$ cat src/rtl/tx_pcs_encoder.sv
// 64b/66b transmit encoder: pairs two 32-bit XGMII words into one 8-lane block
// and emits the 10GBASE-R sync header plus payload through a valid/ready output.
module tx_pcs_encoder #(
    parameter int XGMII_DATA_WIDTH = 32,
    parameter int XGMII_DATA_BYTES = 4
) (
    input  logic                          tx_clk,
    input  logic                          tx_rst,
    input  logic [XGMII_DATA_WIDTH-1:0]   in_xgmii_data,
    input  logic [XGMII_DATA_BYTES-1:0]   in_xgmii_ctl,
    output logic                          out_xgmii_pcs_ready,
    output logic [1:0]                    out_pcs_header,
    output logic [2*XGMII_DATA_WIDTH-1:0] out_pcs_data,
    output logic                          out_pcs_valid,
    input  logic                          in_pcs_ready,
    output logic                          out_encode_err
);

    localparam int BLK_LANES = 2 * XGMII_DATA_BYTES;
    localparam int BLK_BITS  = 2 * XGMII_DATA_WIDTH;

    localparam logic [7:0] XGMII_IDLE  = 8'h07;
    localparam logic [7:0] XGMII_START = 8'hFB;
    localparam logic [7:0] XGMII_TERM  = 8'hFD;
    localparam logic [7:0] TYPE_CTRL   = 8'h1E;
    localparam logic [7:0] TYPE_START  = 8'h78;

    // Error block: type byte followed by eight 7-bit error control codes.
    localparam logic [BLK_BITS-1:0] ERR_BLOCK = {{8{7'h1E}}, TYPE_CTRL};

    logic                          phase;
    logic [XGMII_DATA_WIDTH-1:0]   held_data;
    logic [XGMII_DATA_BYTES-1:0]   held_ctl;
    logic [BLK_BITS-1:0]           blk_data;
    logic [BLK_LANES-1:0]          blk_ctl;
    logic [BLK_LANES-1:0]          idle_lane;
    logic                          load;
    logic [1:0]                    enc_header;
    logic [BLK_BITS-1:0]           enc_data;
    logic                          enc_err;

    function automatic logic [7:0] term_type(input int k);
        case (k)
            0:       term_type = 8'h87;
            1:       term_type = 8'h99;
            2:       term_type = 8'hAA;
            3:       term_type = 8'hB4;
            4:       term_type = 8'hCC;
            5:       term_type = 8'hD2;
            6:       term_type = 8'hE1;
            default: term_type = 8'hFF;
        endcase
    endfunction

    assign out_xgmii_pcs_ready = !out_pcs_valid || in_pcs_ready;
    assign load                = out_xgmii_pcs_ready && phase;

    // The block is the held phase-0 word in lanes 0-3 and the live word in lanes 4-7.
    assign blk_data = {in_xgmii_data, held_data};
    assign blk_ctl  = {in_xgmii_ctl, held_ctl};

    for (genvar i = 0; i < BLK_LANES; i++) begin : g_idle
        assign idle_lane[i] = blk_ctl[i] && (blk_data[8*i +: 8] == XGMII_IDLE);
    end

    always_comb begin
        enc_header = 2'b10;
        enc_data   = ERR_BLOCK;
        enc_err    = 1'b1;
        if (blk_ctl == '0) begin
            enc_header = 2'b01;
            enc_data   = blk_data;
            enc_err    = 1'b0;
        end else if (&idle_lane) begin
            enc_data = {{(BLK_BITS-8){1'b0}}, TYPE_CTRL};
            enc_err  = 1'b0;
        end else if (blk_ctl == 8'h01 && blk_data[7:0] == XGMII_START) begin
            enc_data = {blk_data[BLK_BITS-1:8], TYPE_START};
            enc_err  = 1'b0;
        end else begin
            // Lanes before the terminate shift up one byte to make room for the type.
            for (int k = 0; k < BLK_LANES; k++) begin
                if (blk_ctl == 8'(8'hFF << k) &&
                    blk_data[8*k +: 8] == XGMII_TERM &&
                    &(idle_lane | 8'(8'hFF >> (7 - k)))) begin
                    enc_data = ({blk_data[BLK_BITS-9:0], 8'h00} &
                                ((64'd1 << (8*k + 8)) - 64'd1)) |
                               {{(BLK_BITS-8){1'b0}}, term_type(k)};
                    enc_err  = 1'b0;
                end
            end
        end
    end

    always_ff @(posedge tx_clk) begin
        if (tx_rst) begin
            phase          <= 1'b0;
            held_data      <= '0;
            held_ctl       <= '0;
            out_pcs_header <= 2'b00;
            out_pcs_data   <= '0;
            out_pcs_valid  <= 1'b0;
            out_encode_err <= 1'b0;
        end else begin
            if (out_xgmii_pcs_ready) begin
                phase <= ~phase;
                if (!phase) begin
                    held_data <= in_xgmii_data;
                    held_ctl  <= in_xgmii_ctl;
                end
            end
            if (load) begin
                out_pcs_header <= enc_header;
                out_pcs_data   <= enc_data;
                out_pcs_valid  <= 1'b1;
                out_encode_err <= enc_err;
            end else begin
                out_encode_err <= 1'b0;
                if (in_pcs_ready)
                    out_pcs_valid <= 1'b0;
            end
        end
    end

endmodule

$ cat config.mk
export PLATFORM = ihp-sg13g2
export DESIGN_NAME = tx_pcs_encoder
export DESIGN_NICKNAME = d
export VERILOG_FILES = /design/src/rtl/tx_pcs_encoder.sv
export SDC_FILE = /design/constraint.sdc
export NUM_CORES = 1
export LEC_CHECK = 0
export BUFFER_PORTS_ARGS = -buffer_cell sg13g2_buf_4
export CAP_MARGIN = 30
export CORE_MARGIN = 25
export CORE_UTILIZATION = 60
export DETAILED_ROUTE_END_ITERATION = 8
export GPL_ROUTABILITY_DRIVEN = 0
export HOLD_SLACK_MARGIN = 0.06
export PLACE_DENSITY = 0.89
export SYNTH_ARGS = -nofsm -noshare
export SYNTH_HDL_FRONTEND = slang
export SYNTH_SLANG_ARGS = --single-unit
export TNS_END_PERCENT = 20
$ cat constraint.sdc
create_clock -name tx_clk -period 4 [get_ports tx_clk]
set_input_delay 0 -clock tx_clk [delete_from_list [all_inputs] [get_ports tx_clk]]
set_output_delay 0 -clock tx_clk [all_outputs]
set_load 0.01 [all_outputs]
* Word-level counts from Yosys, hierarchy flattened
Index checks and enable logic that the tools add are counted.
W data, S select, Z words.
** Storage, ports and cells
- Register bits after elaboration :: 105
- Input bits :: 39
- Output and inout bits :: 69
- Word-level logic and storage cells :: 88
** Cells by class
- Eq/ne operators :: 26
- Multiplexer cells :: 15
- Bitwise logic cells :: 2
- Reductions and logical operators :: 38
** Operators with widths (number)
- $mux W64 :: 8
- $mux W62 :: 3
- $eq A8 B8 Y1 const B :: 17
- $eq A8 B3 Y1 const B :: 8
- $logic_and A1 B1 Y1 :: 25
- $reduce_or A12 Y1 :: 1
- $eq A8 B1 Y1 const B :: 1
- $logic_not A8 Y1 :: 1
- $reduce_and A8 Y1 :: 1
- $reduce_and A7 Y1 :: 1
- $reduce_and A6 Y1 :: 1
- $reduce_and A5 Y1 :: 1
- $reduce_and A2 Y1 :: 2
- $reduce_and A4 Y1 :: 1
- $mux W1 :: 3
- $reduce_and A3 Y1 :: 1
- $mux W2 :: 1
- $not A1 Y1 :: 2
- $reduce_bool A2 Y1 :: 1
- $logic_not A1 Y1 :: 1
- $logic_or A1 B1 Y1 :: 1

* Depth between registers and ports, before layout
Gate-level depths: netlist of run 1.
- Word-level depth :: 15
- Depth in mapped cells :: 11
- Mapped depth without buffers :: 7

* Worst setup path after synthesis of run 1
No wires, ideal clock.
- Kind :: flip-flop to flip-flop
- From :: register held_ctl[0]
- To :: register out_pcs_data[22]
- Setup time :: 0.138 ns
- Arrival :: 1.427 ns
- Data required time :: 3.862 ns
- Setup slack :: 2.434 ns
- Cell stages (with the launch flop) :: 12
- Path buffers :: 4
- Clock period less this slack :: 1.566 ns
- Path through :: dfrbpq_1 -> or4_1 -> buf_4 -> or2_1 -> nor4_2 -> or2_1 -> buf_8 -> a221oi_1 -> buf_4 -> buf_16 -> nand2b_1 -> a221oi_1
** Between the ends
- Word-level cells in the longest chain between the ends :: 13
- Elaborated cells on any way between the ends :: 35
- Those cells by class :: eq/ne: 8; mux: 10; reduce/logical: 17
** RTL lines
- from (decl) :: RTL line 33 : logic [XGMII_DATA_BYTES-1:0] held_ctl;
- from (signal assigned) :: RTL line 109 : held_ctl <= in_xgmii_ctl;
- $eq A8 B8 Y1 :: RTL line 83 : if (blk_ctl == 8'(8'hFF << k) &&
- $logic_and A1 B1 Y1 :: RTL line 83
- $logic_and A1 B1 Y1 :: RTL line 84 : blk_data[8*k +: 8] == XGMII_TERM &&
- $mux W62 (2 in series) :: RTL line 83
- $mux W64 (5 in series) :: RTL line 83
- $mux W64 :: RTL line 77 : end else if (blk_ctl == 8'h01 && blk_data[7:0] == XGMII_START) begin
- $mux W64 :: RTL line 74 : end else if (&idle_lane) begin
- $mux W64 * :: RTL line 70 : if (blk_ctl == '0) begin
- to (signal assigned) :: RTL line 114 : out_pcs_data <= enc_data;
- to (decl) :: RTL line 13 : output logic [2*XGMII_DATA_WIDTH-1:0] out_pcs_data,
Mark *: on every way between the ends. The rest lies on a longest branch, timed or not.
A chain may end at the register's enable or synchronous reset.

* Worst setup path in the final report of run 1
- From :: register held_ctl[0]
- To :: register out_pcs_data[42]
The elaborated chain is that of the path after synthesis.

==> results of run 1 <==
-- through the flow --
stage	power [mW]	cell area (um^2)	setup WS (ps)	hold WS [ps]
4_1_cts	2.50	13700	1880	183
6_report	2.51	13700	1810	207
2_1_floorplan	1.73	11100	2430	106
5_1_grt	2.59	13700	1720	180
3_5_place_dp	1.91	12600	2050	179
3_3_place_gp	1.90	12600	2130	172
-- worst paths after layout --
| check | to | startpoint | depth (start not counted) | slack [ps] |
|---|---|---|---|---|
| worst max-delay path | out_pcs_data[42] | held_ctl[0] | 7 | 1810 |
| worst min-delay path | out_pcs_data[43] | tx_rst | 3 | 210 |
| worst max register to register | out_pcs_data[42] | held_ctl[0] | 7 | 1810 |
| worst min register to register | out_pcs_data[20] | out_pcs_data[20] | 2 | 310 |
-- state kept, by name, indices dropped and copies added (netlist names) --
name and count:
held_ctl 4, phase 1, out_pcs_data 64, out_pcs_header 2, held_data 32, out_pcs_valid 1, out_encode_err 1
-- cells by family (layout without fill, tap and decap cells) --
kind of cell | Yosys count | count (layout) | synth area share
DFF | 105 | 105 | 0.498
buffers and inverters | 68 | 244 | 0.0559
other | 1 | 105 | 0.000703
and+or+nand+nor | 284 | 284 | 0.244
AOI/OAI and AO/OA | 199 | 199 | 0.201
-- routing by layer --
metal   GRT usage  share of wire  vias to the layer above
Metal3      0.170           0.41                      516
Metal5   0.000846         0.0069                        -
Metal2      0.309           0.48                     3001
Metal4     0.0132           0.11                       34
Metal1          -              -                     2930
-- Yosys cell counts, types with 2 or more instances --
library cell / n / share of area
dfrbpq_1: 105 / 0.50
or2_1: 14 / 0.012
buf_1: 44 / 0.031
nor2_1: 49 / 0.034
nand2_1: 87 / 0.061
nand3b_1: 4 / 0.0049
inv_1: 12 / 0.0063
a221oi_1: 27 / 0.038
a21oi_1: 44 / 0.039
nor4_1: 11 / 0.012
nor3_1: 36 / 0.032
and2_1: 12 / 0.011
o21ai_1: 63 / 0.055
buf_2: 4 / 0.0035
nor2b_1: 12 / 0.011
and3_1: 3 / 0.0037
nand2b_1: 10 / 0.0088
and4_1: 4 / 0.0056
buf_4: 6 / 0.0084
nor4_2: 2 / 0.0042
a22oi_1: 60 / 0.063
or3_1: 3 / 0.0037
a21o_1: 5 / 0.0062
nand3_1: 11 / 0.0097
or4_1: 8 / 0.011
nand4_1: 16 / 0.017
-- worst min-delay path, delay by kind of cell --
family / cells / cell delay, ps
AND/OR/NAND/NOR: 1 / 50
buffers and inverters: 2 / 470
-- power by group through the flow --
| stage | Sequential [mW] | Combinational (mW) | Clock [mW] |
|---|---|---|---|
| after global routing | 1.60 | 0.367 | 0.617 |
| final | 1.60 | 0.337 | 0.575 |
| after CTS | 1.60 | 0.330 | 0.579 |
| after floorplan | 1.60 | 0.130 | 0 |
| after detailed placement | 1.61 | 0.302 | 0 |
| after global placement | 1.61 | 0.294 | 0 |
-- cell usage in the layout (no fill, tap or decap), types with 19 or more instances in the layout --
cell type        n
buf_4          108
dfrbpq_1       105
tiehi          105
nand2_1         87
o21ai_1         63
a22oi_1         60
buf_1           60
nor2_1          49
a21oi_1         44
dlygate4sd3_1   41
nor3_1          36
a221oi_1        27
inv_1           19
-- cell type report --
cell class | instances | share of cell area
Multi-Input combinational cell | 483 | 0.336
Timing Repair Buffer | 208 | 0.195
Clock buffer | 17 | 0.0287
Inverter | 12 | 0.00478
Tie cell | 105 | 0.0558
Clock inverter | 7 | 0.00279
Sequential cell | 105 | 0.377
-- repair_timing --
action	CTS	global route
hold buffers	41	0
hold endpoints to repair	75	0
endpoints found under the setup margin	0	0
==> metrics, run 1 <==
Num CTS Buffers 17; Worst path max stage delay 420 ps; Synth cell types 31; Crit. End Element flop; Register Area 5140 um^2; Fin Clk Skew 9.50 ps; outcome finished with violations; placed insts 872; wire per inst 31.5 um; Worst VDD drop 3.36 mV; Starting Density 0.615; DR WL Metal3 12000 um; CP Class flop to flop; CTS max path bufs 2; # clock sinks 105; Die Span Y 181 um; Synth Instances 657; Clock Power Share 0.229; Post-Syn Area 10300 um^2; die area 32800 um^2; die width 181 um; period utilization 0.547; All-Layer GR Usage 0.119; Switch Pwr 505 uW; pwr dens 184 nW/um^2; Clk Latency, worst-skew pair 350 ps; Int Pwr 2.00 mW; Port Buffers 107; initial antenna violation count 0; Vias/cell 6.92; first-pass GRT wire length 44700 um; Post-synth top flop dfrbpq_1; Initial DRT Pass Iterations 5; FF+latch count, synth 105; Max Cap Viol 0; Layout fillers 651; Setup TNS Final 0 ps; Slowest-stage cell, CP nor3_1; setup bufs post-CTS 0; failing checks fanout limit; GR Overflow Total 0; Resized Gates After CTS 0; Slew headroom 0.815; ratio of cells with drive above 1 in the final layout 0.137; CORE AREA 16800 um^2; Routed Metal4 length 3300 um; Sw Ratio 0.201; fmax 0.457 GHz; final WL 29500 um; number of nets in the layout 971; synth warn 1; n_diodes 0; area occupied by multi-input gates 4590 um^2; CTS tree done; CP top delay family simple AND/OR/NAND/NOR gates; max-slew violations 0; H-tree Lvls 4; Worst Path Buf+Inv 1; wl on Metal2 14000 um; RSZ-0062 raised after global routing false; clk slew on worst S/H paths 40 ps; CP cell instances or4_1, nor3_1, or2_1, or2_1, a221oi_1, dlygate4sd3_1, nor3_1; FP Rows 34; Layout Cells excl Fill 937; Avg Inst Size Synth 15.7 um^2; Root Buffer buf_4; dpl hpwl 22400 um; Req. time, crit path 4210 ps; register share of total power 0.637; CP Launch Type flop; combinational group share of total power 0.134; DR iter-0 viols 747; vias in the first global route 6086; DRC violations left 0; post-layout util 0.814; worst hold path class input pin to flop; register area share after synthesis 0.498; Worst-Margin Slew 465 ps; pin count of the biggest net entering global routing 17; Well Taps 0; pins over their fanout limit 1; antenna viol nets, final 0; crit path time final 2190 ps; I/O Pins 108; final hold vios 0; Leak Pwr 299 nW; Final setup viols 0; CP arrival 2400 ps; Via Count 6481; worst-path fanout max 8; Layout area overhead 32.3%
No activity file was read; power rests on OpenSTA's default activity.
==> run 2: changes to the inputs <==
--- a/config.mk
+++ b/config.mk
@@ -8,11 +8,11 @@
 export BUFFER_PORTS_ARGS = -buffer_cell sg13g2_buf_4
 export CAP_MARGIN = 30
 export CORE_MARGIN = 25
-export CORE_UTILIZATION = 60
+export CORE_UTILIZATION = 57
 export DETAILED_ROUTE_END_ITERATION = 8
 export GPL_ROUTABILITY_DRIVEN = 0
 export HOLD_SLACK_MARGIN = 0.06
-export PLACE_DENSITY = 0.89
+export PLACE_DENSITY = 0.86
 export SYNTH_ARGS = -nofsm -noshare
 export SYNTH_HDL_FRONTEND = slang
 export SYNTH_SLANG_ARGS = --single-unit
==> constraint.sdc (replaced) <==
create_clock -name tx_clk -period 2.1 [get_ports tx_clk]
set_input_delay 0 -clock tx_clk [delete_from_list [all_inputs] [get_ports tx_clk]]
set_output_delay 0 -clock tx_clk [all_outputs]
set_load 0.01 [all_outputs]
==> run 2 against run 1 <==
Against the previous run:
- the run still ends with fanout limit unresolved
- clock-buffer cell count stayed put
- flip-flop and latch count is the same
- clock skew up 8.0 ps
- total power up 91%
- hold slack better by 19 ps
- sequential share of layout area fell by 0.22 points
- register-to-register slack got worse by 1700 ps
- critical path depth up 1
- routed wire length is 0.78% lower
- combinational power grew 93%
- setup slack got worse by 1700 ps
- non-clock buffer count up 7
- largest power group unchanged
==> metrics, run 2 (synthesis gave the netlist of run 1 again) <==
Max Cap Viol 0; final hold vios 0; most frequent cells in the layout buf_4, dfrbpq_1, tiehi; Port Buffers 107; DRC violations left 0; Register Area 5140 um^2; CP Class flop to flop; wire per inst 31.0 um; CORE AREA 17700 um^2; Layout fillers 735; Routed Metal4 length 3070 um; outcome finished with violations; Layout area overhead 33.0%; Starting Density 0.583; Req. time, crit path 2330 ps; Slew headroom 0.809; Via Count 6383; die area 34100 um^2; area occupied by multi-input gates 4600 um^2; period utilization 0.965; Fin Clk Skew 17.5 ps; Largest Register out_pcs_data; Regs by FF count out_pcs_data: 64 flops, held_data: 32 flops, held_ctl: 4 flops; Well Taps 0; pin count of the biggest net entering global routing 17; worst hold slack 226 ps; H-tree Lvls 4; setup bufs post-CTS 0; Placed Area 12700 um^2; CTS max path bufs 2; die width 185 um; RSZ-0062 raised after global routing true; FP Rows 35; Crit. End Element flop; failing checks fanout limit; dpl hpwl 22800 um; initial antenna violation count 0; number of nets in the layout 978; Num CTS Buffers 17; Initial DRT Pass Iterations 5; DR WL Metal3 12100 um; CP Launch Type flop; Place WS 162 ps; Clk Latency, worst-skew pair 350 ps; Vias/cell 6.76; n_diodes 0; fmax 0.493 GHz; Post-Layout Inst Area 13700 um^2; GR Overflow Total 0; Die Span Y 185 um; All-Layer GR Usage 0.116; max-slew violations 0; Leak Pwr 355 nW; first-pass GRT wire length 44200 um; worst hold path class input pin to flop; CP arrival 2250 ps; # clock sinks 105; vias in the first global route 6032; worst-path fanout max 8; crit path time final 2030 ps; Worst VDD drop 6.64 mV; Root Buffer buf_4; final WL 29300 um; pwr dens 348 nW/um^2; wl on Metal2 13900 um; Final setup viols 0; Largest register FFs 64; clk slew on worst S/H paths 40 ps; CTS tree done; Worst-Margin Slew 479 ps; DR iter-0 viols 713; ratio of cells with drive above 1 in the final layout 0.143; I/O Pins 108; Power Total 4.78 mW; pins over their fanout limit 1; antenna viol nets, final 0; post-route setup slack 73.6 ps; commonest non-fill, non-tap cell in the layout buf_4
-- run 2: changes by cell type in the layout (fill, tap and decap cells not counted), sizes merged --
cell,previous run,this run
dlygate4sd3,41,39
buf,184,193
-- run 2: worst max-delay path: stages (launching register included) --
cell	delay, ps
dfrbpq_1	220
or4_1	320
nor2_1	280
inv_1	140
nand2_1	180
buf_1	180
a221oi_1	120
nor3_1	100
dlygate4sd3_1	390
-- run 2: path summary, 6_finish.rpt --
path | startpoint | endpoint | slack (ps) | cells past startpoint
worst max-delay path | held_ctl[3] | out_pcs_data[43] | 70 | 8
worst min-delay path | in_xgmii_data[28] | held_data[28] | 230 | 4
worst max register to register | held_ctl[3] | out_pcs_data[43] | 70 | 8
worst min register to register | out_pcs_data[0] | out_pcs_data[0] | 310 | 2
-- run 2: metal layers --
metal	GRT usage	up-vias	part of all wire
Metal1	-	2944	-
Metal2	0.300	2932	0.48
Metal3	0.169	486	0.41
Metal4	0.00888	21	0.10
Metal5	0	-	0.0050
-- run 2: metrics by stage --
stage	setup TNS, ps	instances	util
2_1_floorplan	0	761	-
3_3_place_gp	0	881	0.715
3_5_place_dp	0	881	0.715
4_1_cts	0	944	0.775
5_1_grt	-1.89	944	0.775
6_report	0	944	0.775
-- run 2: where the power goes --
part	switching (mW)	total (mW)	internal, mW
logic	0.338	0.649	0.310
clock network	0.505	1.09	0.586
registers	0.116	3.04	2.93
total	0.959	4.78	3.82
-- run 2: repair_timing --
action | CTS | global route
resized for setup | 0 | 2
hold buffers | 39 | 0
endpoints found under the hold margin | 76 | 0
endpoints found under the setup margin | 0 | 2
-- run 2: layout make-up --
class | instances | share of cell area
inverters | 12 | 0.00476
repair buffers | 215 | 0.199
clock inverters | 7 | 0.00277
tie cells | 105 | 0.0555
multi-input cells | 483 | 0.335
clock buffers | 17 | 0.0285
flip-flops and latches | 105 | 0.375
==> run 3: changes to the inputs <==
--- a/config.mk
+++ b/config.mk
@@ -5,7 +5,7 @@
 export SDC_FILE = /design/constraint.sdc
 export NUM_CORES = 1
 export LEC_CHECK = 0
-export BUFFER_PORTS_ARGS = -buffer_cell sg13g2_buf_4
+export BUFFER_PORTS_ARGS = -buffer_cell sg13g2_buf_2
 export CAP_MARGIN = 30
 export CORE_MARGIN = 25
 export CORE_UTILIZATION = 57
==> run 3 against run 2 <==
Against the previous run:
- the run still ends with fanout limit unresolved
- hold slack got worse by 17 ps
- design area down 4.4%
- via count shrank 0.80%
- sequential share of layout area grew 1.7 points
- global-route usage decreased by 0.18 points
- register-to-register slack got worse by 50 ps
- flip-flop and latch count unchanged
- setup slack worse by 53 ps
- critical path depth down 1
==> metrics, run 3 (synthesis gave the netlist of run 1 again) <==
outcome finished with violations; failing checks fanout limit; All-Layer GR Usage 0.114; Die Span Y 185 um; CP arrival 2290 ps; Worst-Margin Slew 483 ps; DR iter-0 viols 700; Layout area overhead 27.1%; final hold vios 0; Num CTS Buffers 17; placed insts 882; Worst Hold Path Cells 3; pin count of the biggest net entering global routing 17; Worst VDD drop 5.01 mV; Crit. End Element flop; crit path time final 2080 ps; Switch Pwr 945 uW; GR Overflow Total 0; Leak Pwr 371 nW; post-layout util 0.741; I/O Pins 108; Layout Cells excl Fill 945; vias in the first global route 6064; FP Rows 35; H-tree Lvls 4; Clock Power Share 0.232; R2R cell count 7; DRC violations left 0; Slew headroom 0.807; Regs by FF count out_pcs_data: 64 flops, held_data: 32 flops, held_ctl: 4 flops; wire per inst 30.7 um; CORE AREA 17700 um^2; period utilization 0.990; dpl hpwl 22200 um; Slowest-stage cell, CP nor4_1; Power Total 4.70 mW; antenna viol nets, final 0; Max Cap Viol 0; worst-path fanout max 8; Initial DRT Pass Iterations 5; CTS tree done; register share of total power 0.646; fmax 0.481 GHz; Port Buffers 107; most frequent CP cell or2_1; RSZ-0062 raised after global routing true; worst hold path class input pin to flop; Via Count 6332; final WL 29000 um; # clock sinks 105; ratio of cells with drive above 1 in the final layout 0.142; Worst path max stage delay 430 ps; Vias/cell 6.70; Largest register FFs 64; Well Taps 0; commonest non-fill, non-tap cell in the layout buf_2; pwr dens 358 nW/um^2; setup bufs post-CTS 0; max-slew violations 0; clk slew on worst S/H paths 40 ps; CTS max path bufs 2; pins over their fanout limit 1; Largest Register out_pcs_data; first-pass GRT wire length 43700 um; initial antenna violation count 0; Root Buffer buf_4; Sw Ratio 0.201; Int Pwr 3.75 mW; most frequent cells in the layout buf_2, dfrbpq_1, tiehi; Fin Clk Skew 7.56 ps; combinational group share of total power 0.122; Clk Latency, worst-skew pair 340 ps; CP Class flop to flop; CP Launch Type flop; Final setup viols 0; n_diodes 0; Req. time, crit path 2310 ps; Starting Density 0.583; CP cell instances or4_1, or2_1, nor4_1, or2_1, a221oi_1, dlygate4sd3_1, nor3_1; Setup TNS Final 0 ps; die area 34100 um^2; number of nets in the layout 979; die width 185 um
[run 3: worst paths after layout]
kind                    startpoint               end  slack (ps)
setup / recovery       held_ctl[3]  out_pcs_data[43]          20
hold reg to reg   out_pcs_data[14]  out_pcs_data[14]         310
setup reg to reg       held_ctl[3]  out_pcs_data[43]          20
hold / removal              tx_rst  out_pcs_data[43]         210
[run 3: cell type report]
class,count,area (um^2)
Clock buffer,17,392
Tie cell,105,762
Timing Repair Buffer,216,2120
Inverter,12,65.3
Fill cell,778,4590
Sequential cell,105,5140
Multi-Input combinational cell,483,4600
Clock inverter,7,38.1
[run 3: critical path, delay by kind of cell, from the launching register on]
family	cells	cell delay, ps
buf+inv	1	410
simple gates	5	1240
flops	1	220
compound gates	1	90
[run 3: what timing repair did]
item | 4_1_cts | 5_1_grt
hold buffers | 39 | 0
resized for setup | 0 | 5
hold endpoints to repair | 78 | 0
endpoints found under the setup margin | 0 | 8
[run 3: power groups by stage]
stage / Combinational [mW] / Sequential [mW] / Clock [mW]
after detailed placement: 0.507 / 3.06 / 0
after CTS: 0.559 / 3.03 / 1.09
after global routing: 0.629 / 3.05 / 1.16
after global placement: 0.496 / 3.05 / 0
final: 0.574 / 3.03 / 1.09
after floorplan: 0.247 / 3.05 / 0
[run 3: per-layer routing]
metal   vias to the layer above  track usage  routed length (um)
Metal4                       11       0.0143                3120
Metal5                        -            0                  50
Metal2                     2894        0.288               13700
Metal1                     2952            -                   -
Metal3                      475        0.168               12200
[run 3: per-stage QoR]
| step | cell area [um^2] | hold WS, ps | setup WS (ps) |
|---|---|---|---|
| global placement | 12000 | 199 | 268 |
| floorplan | 11100 | 106 | 534 |
| CTS | 13100 | 195 | 40.0 |
| global route | 13100 | 195 | -0.344 |
| detailed placement | 12000 | 198 | 159 |
| finish | 13100 | 209 | 21.0 |
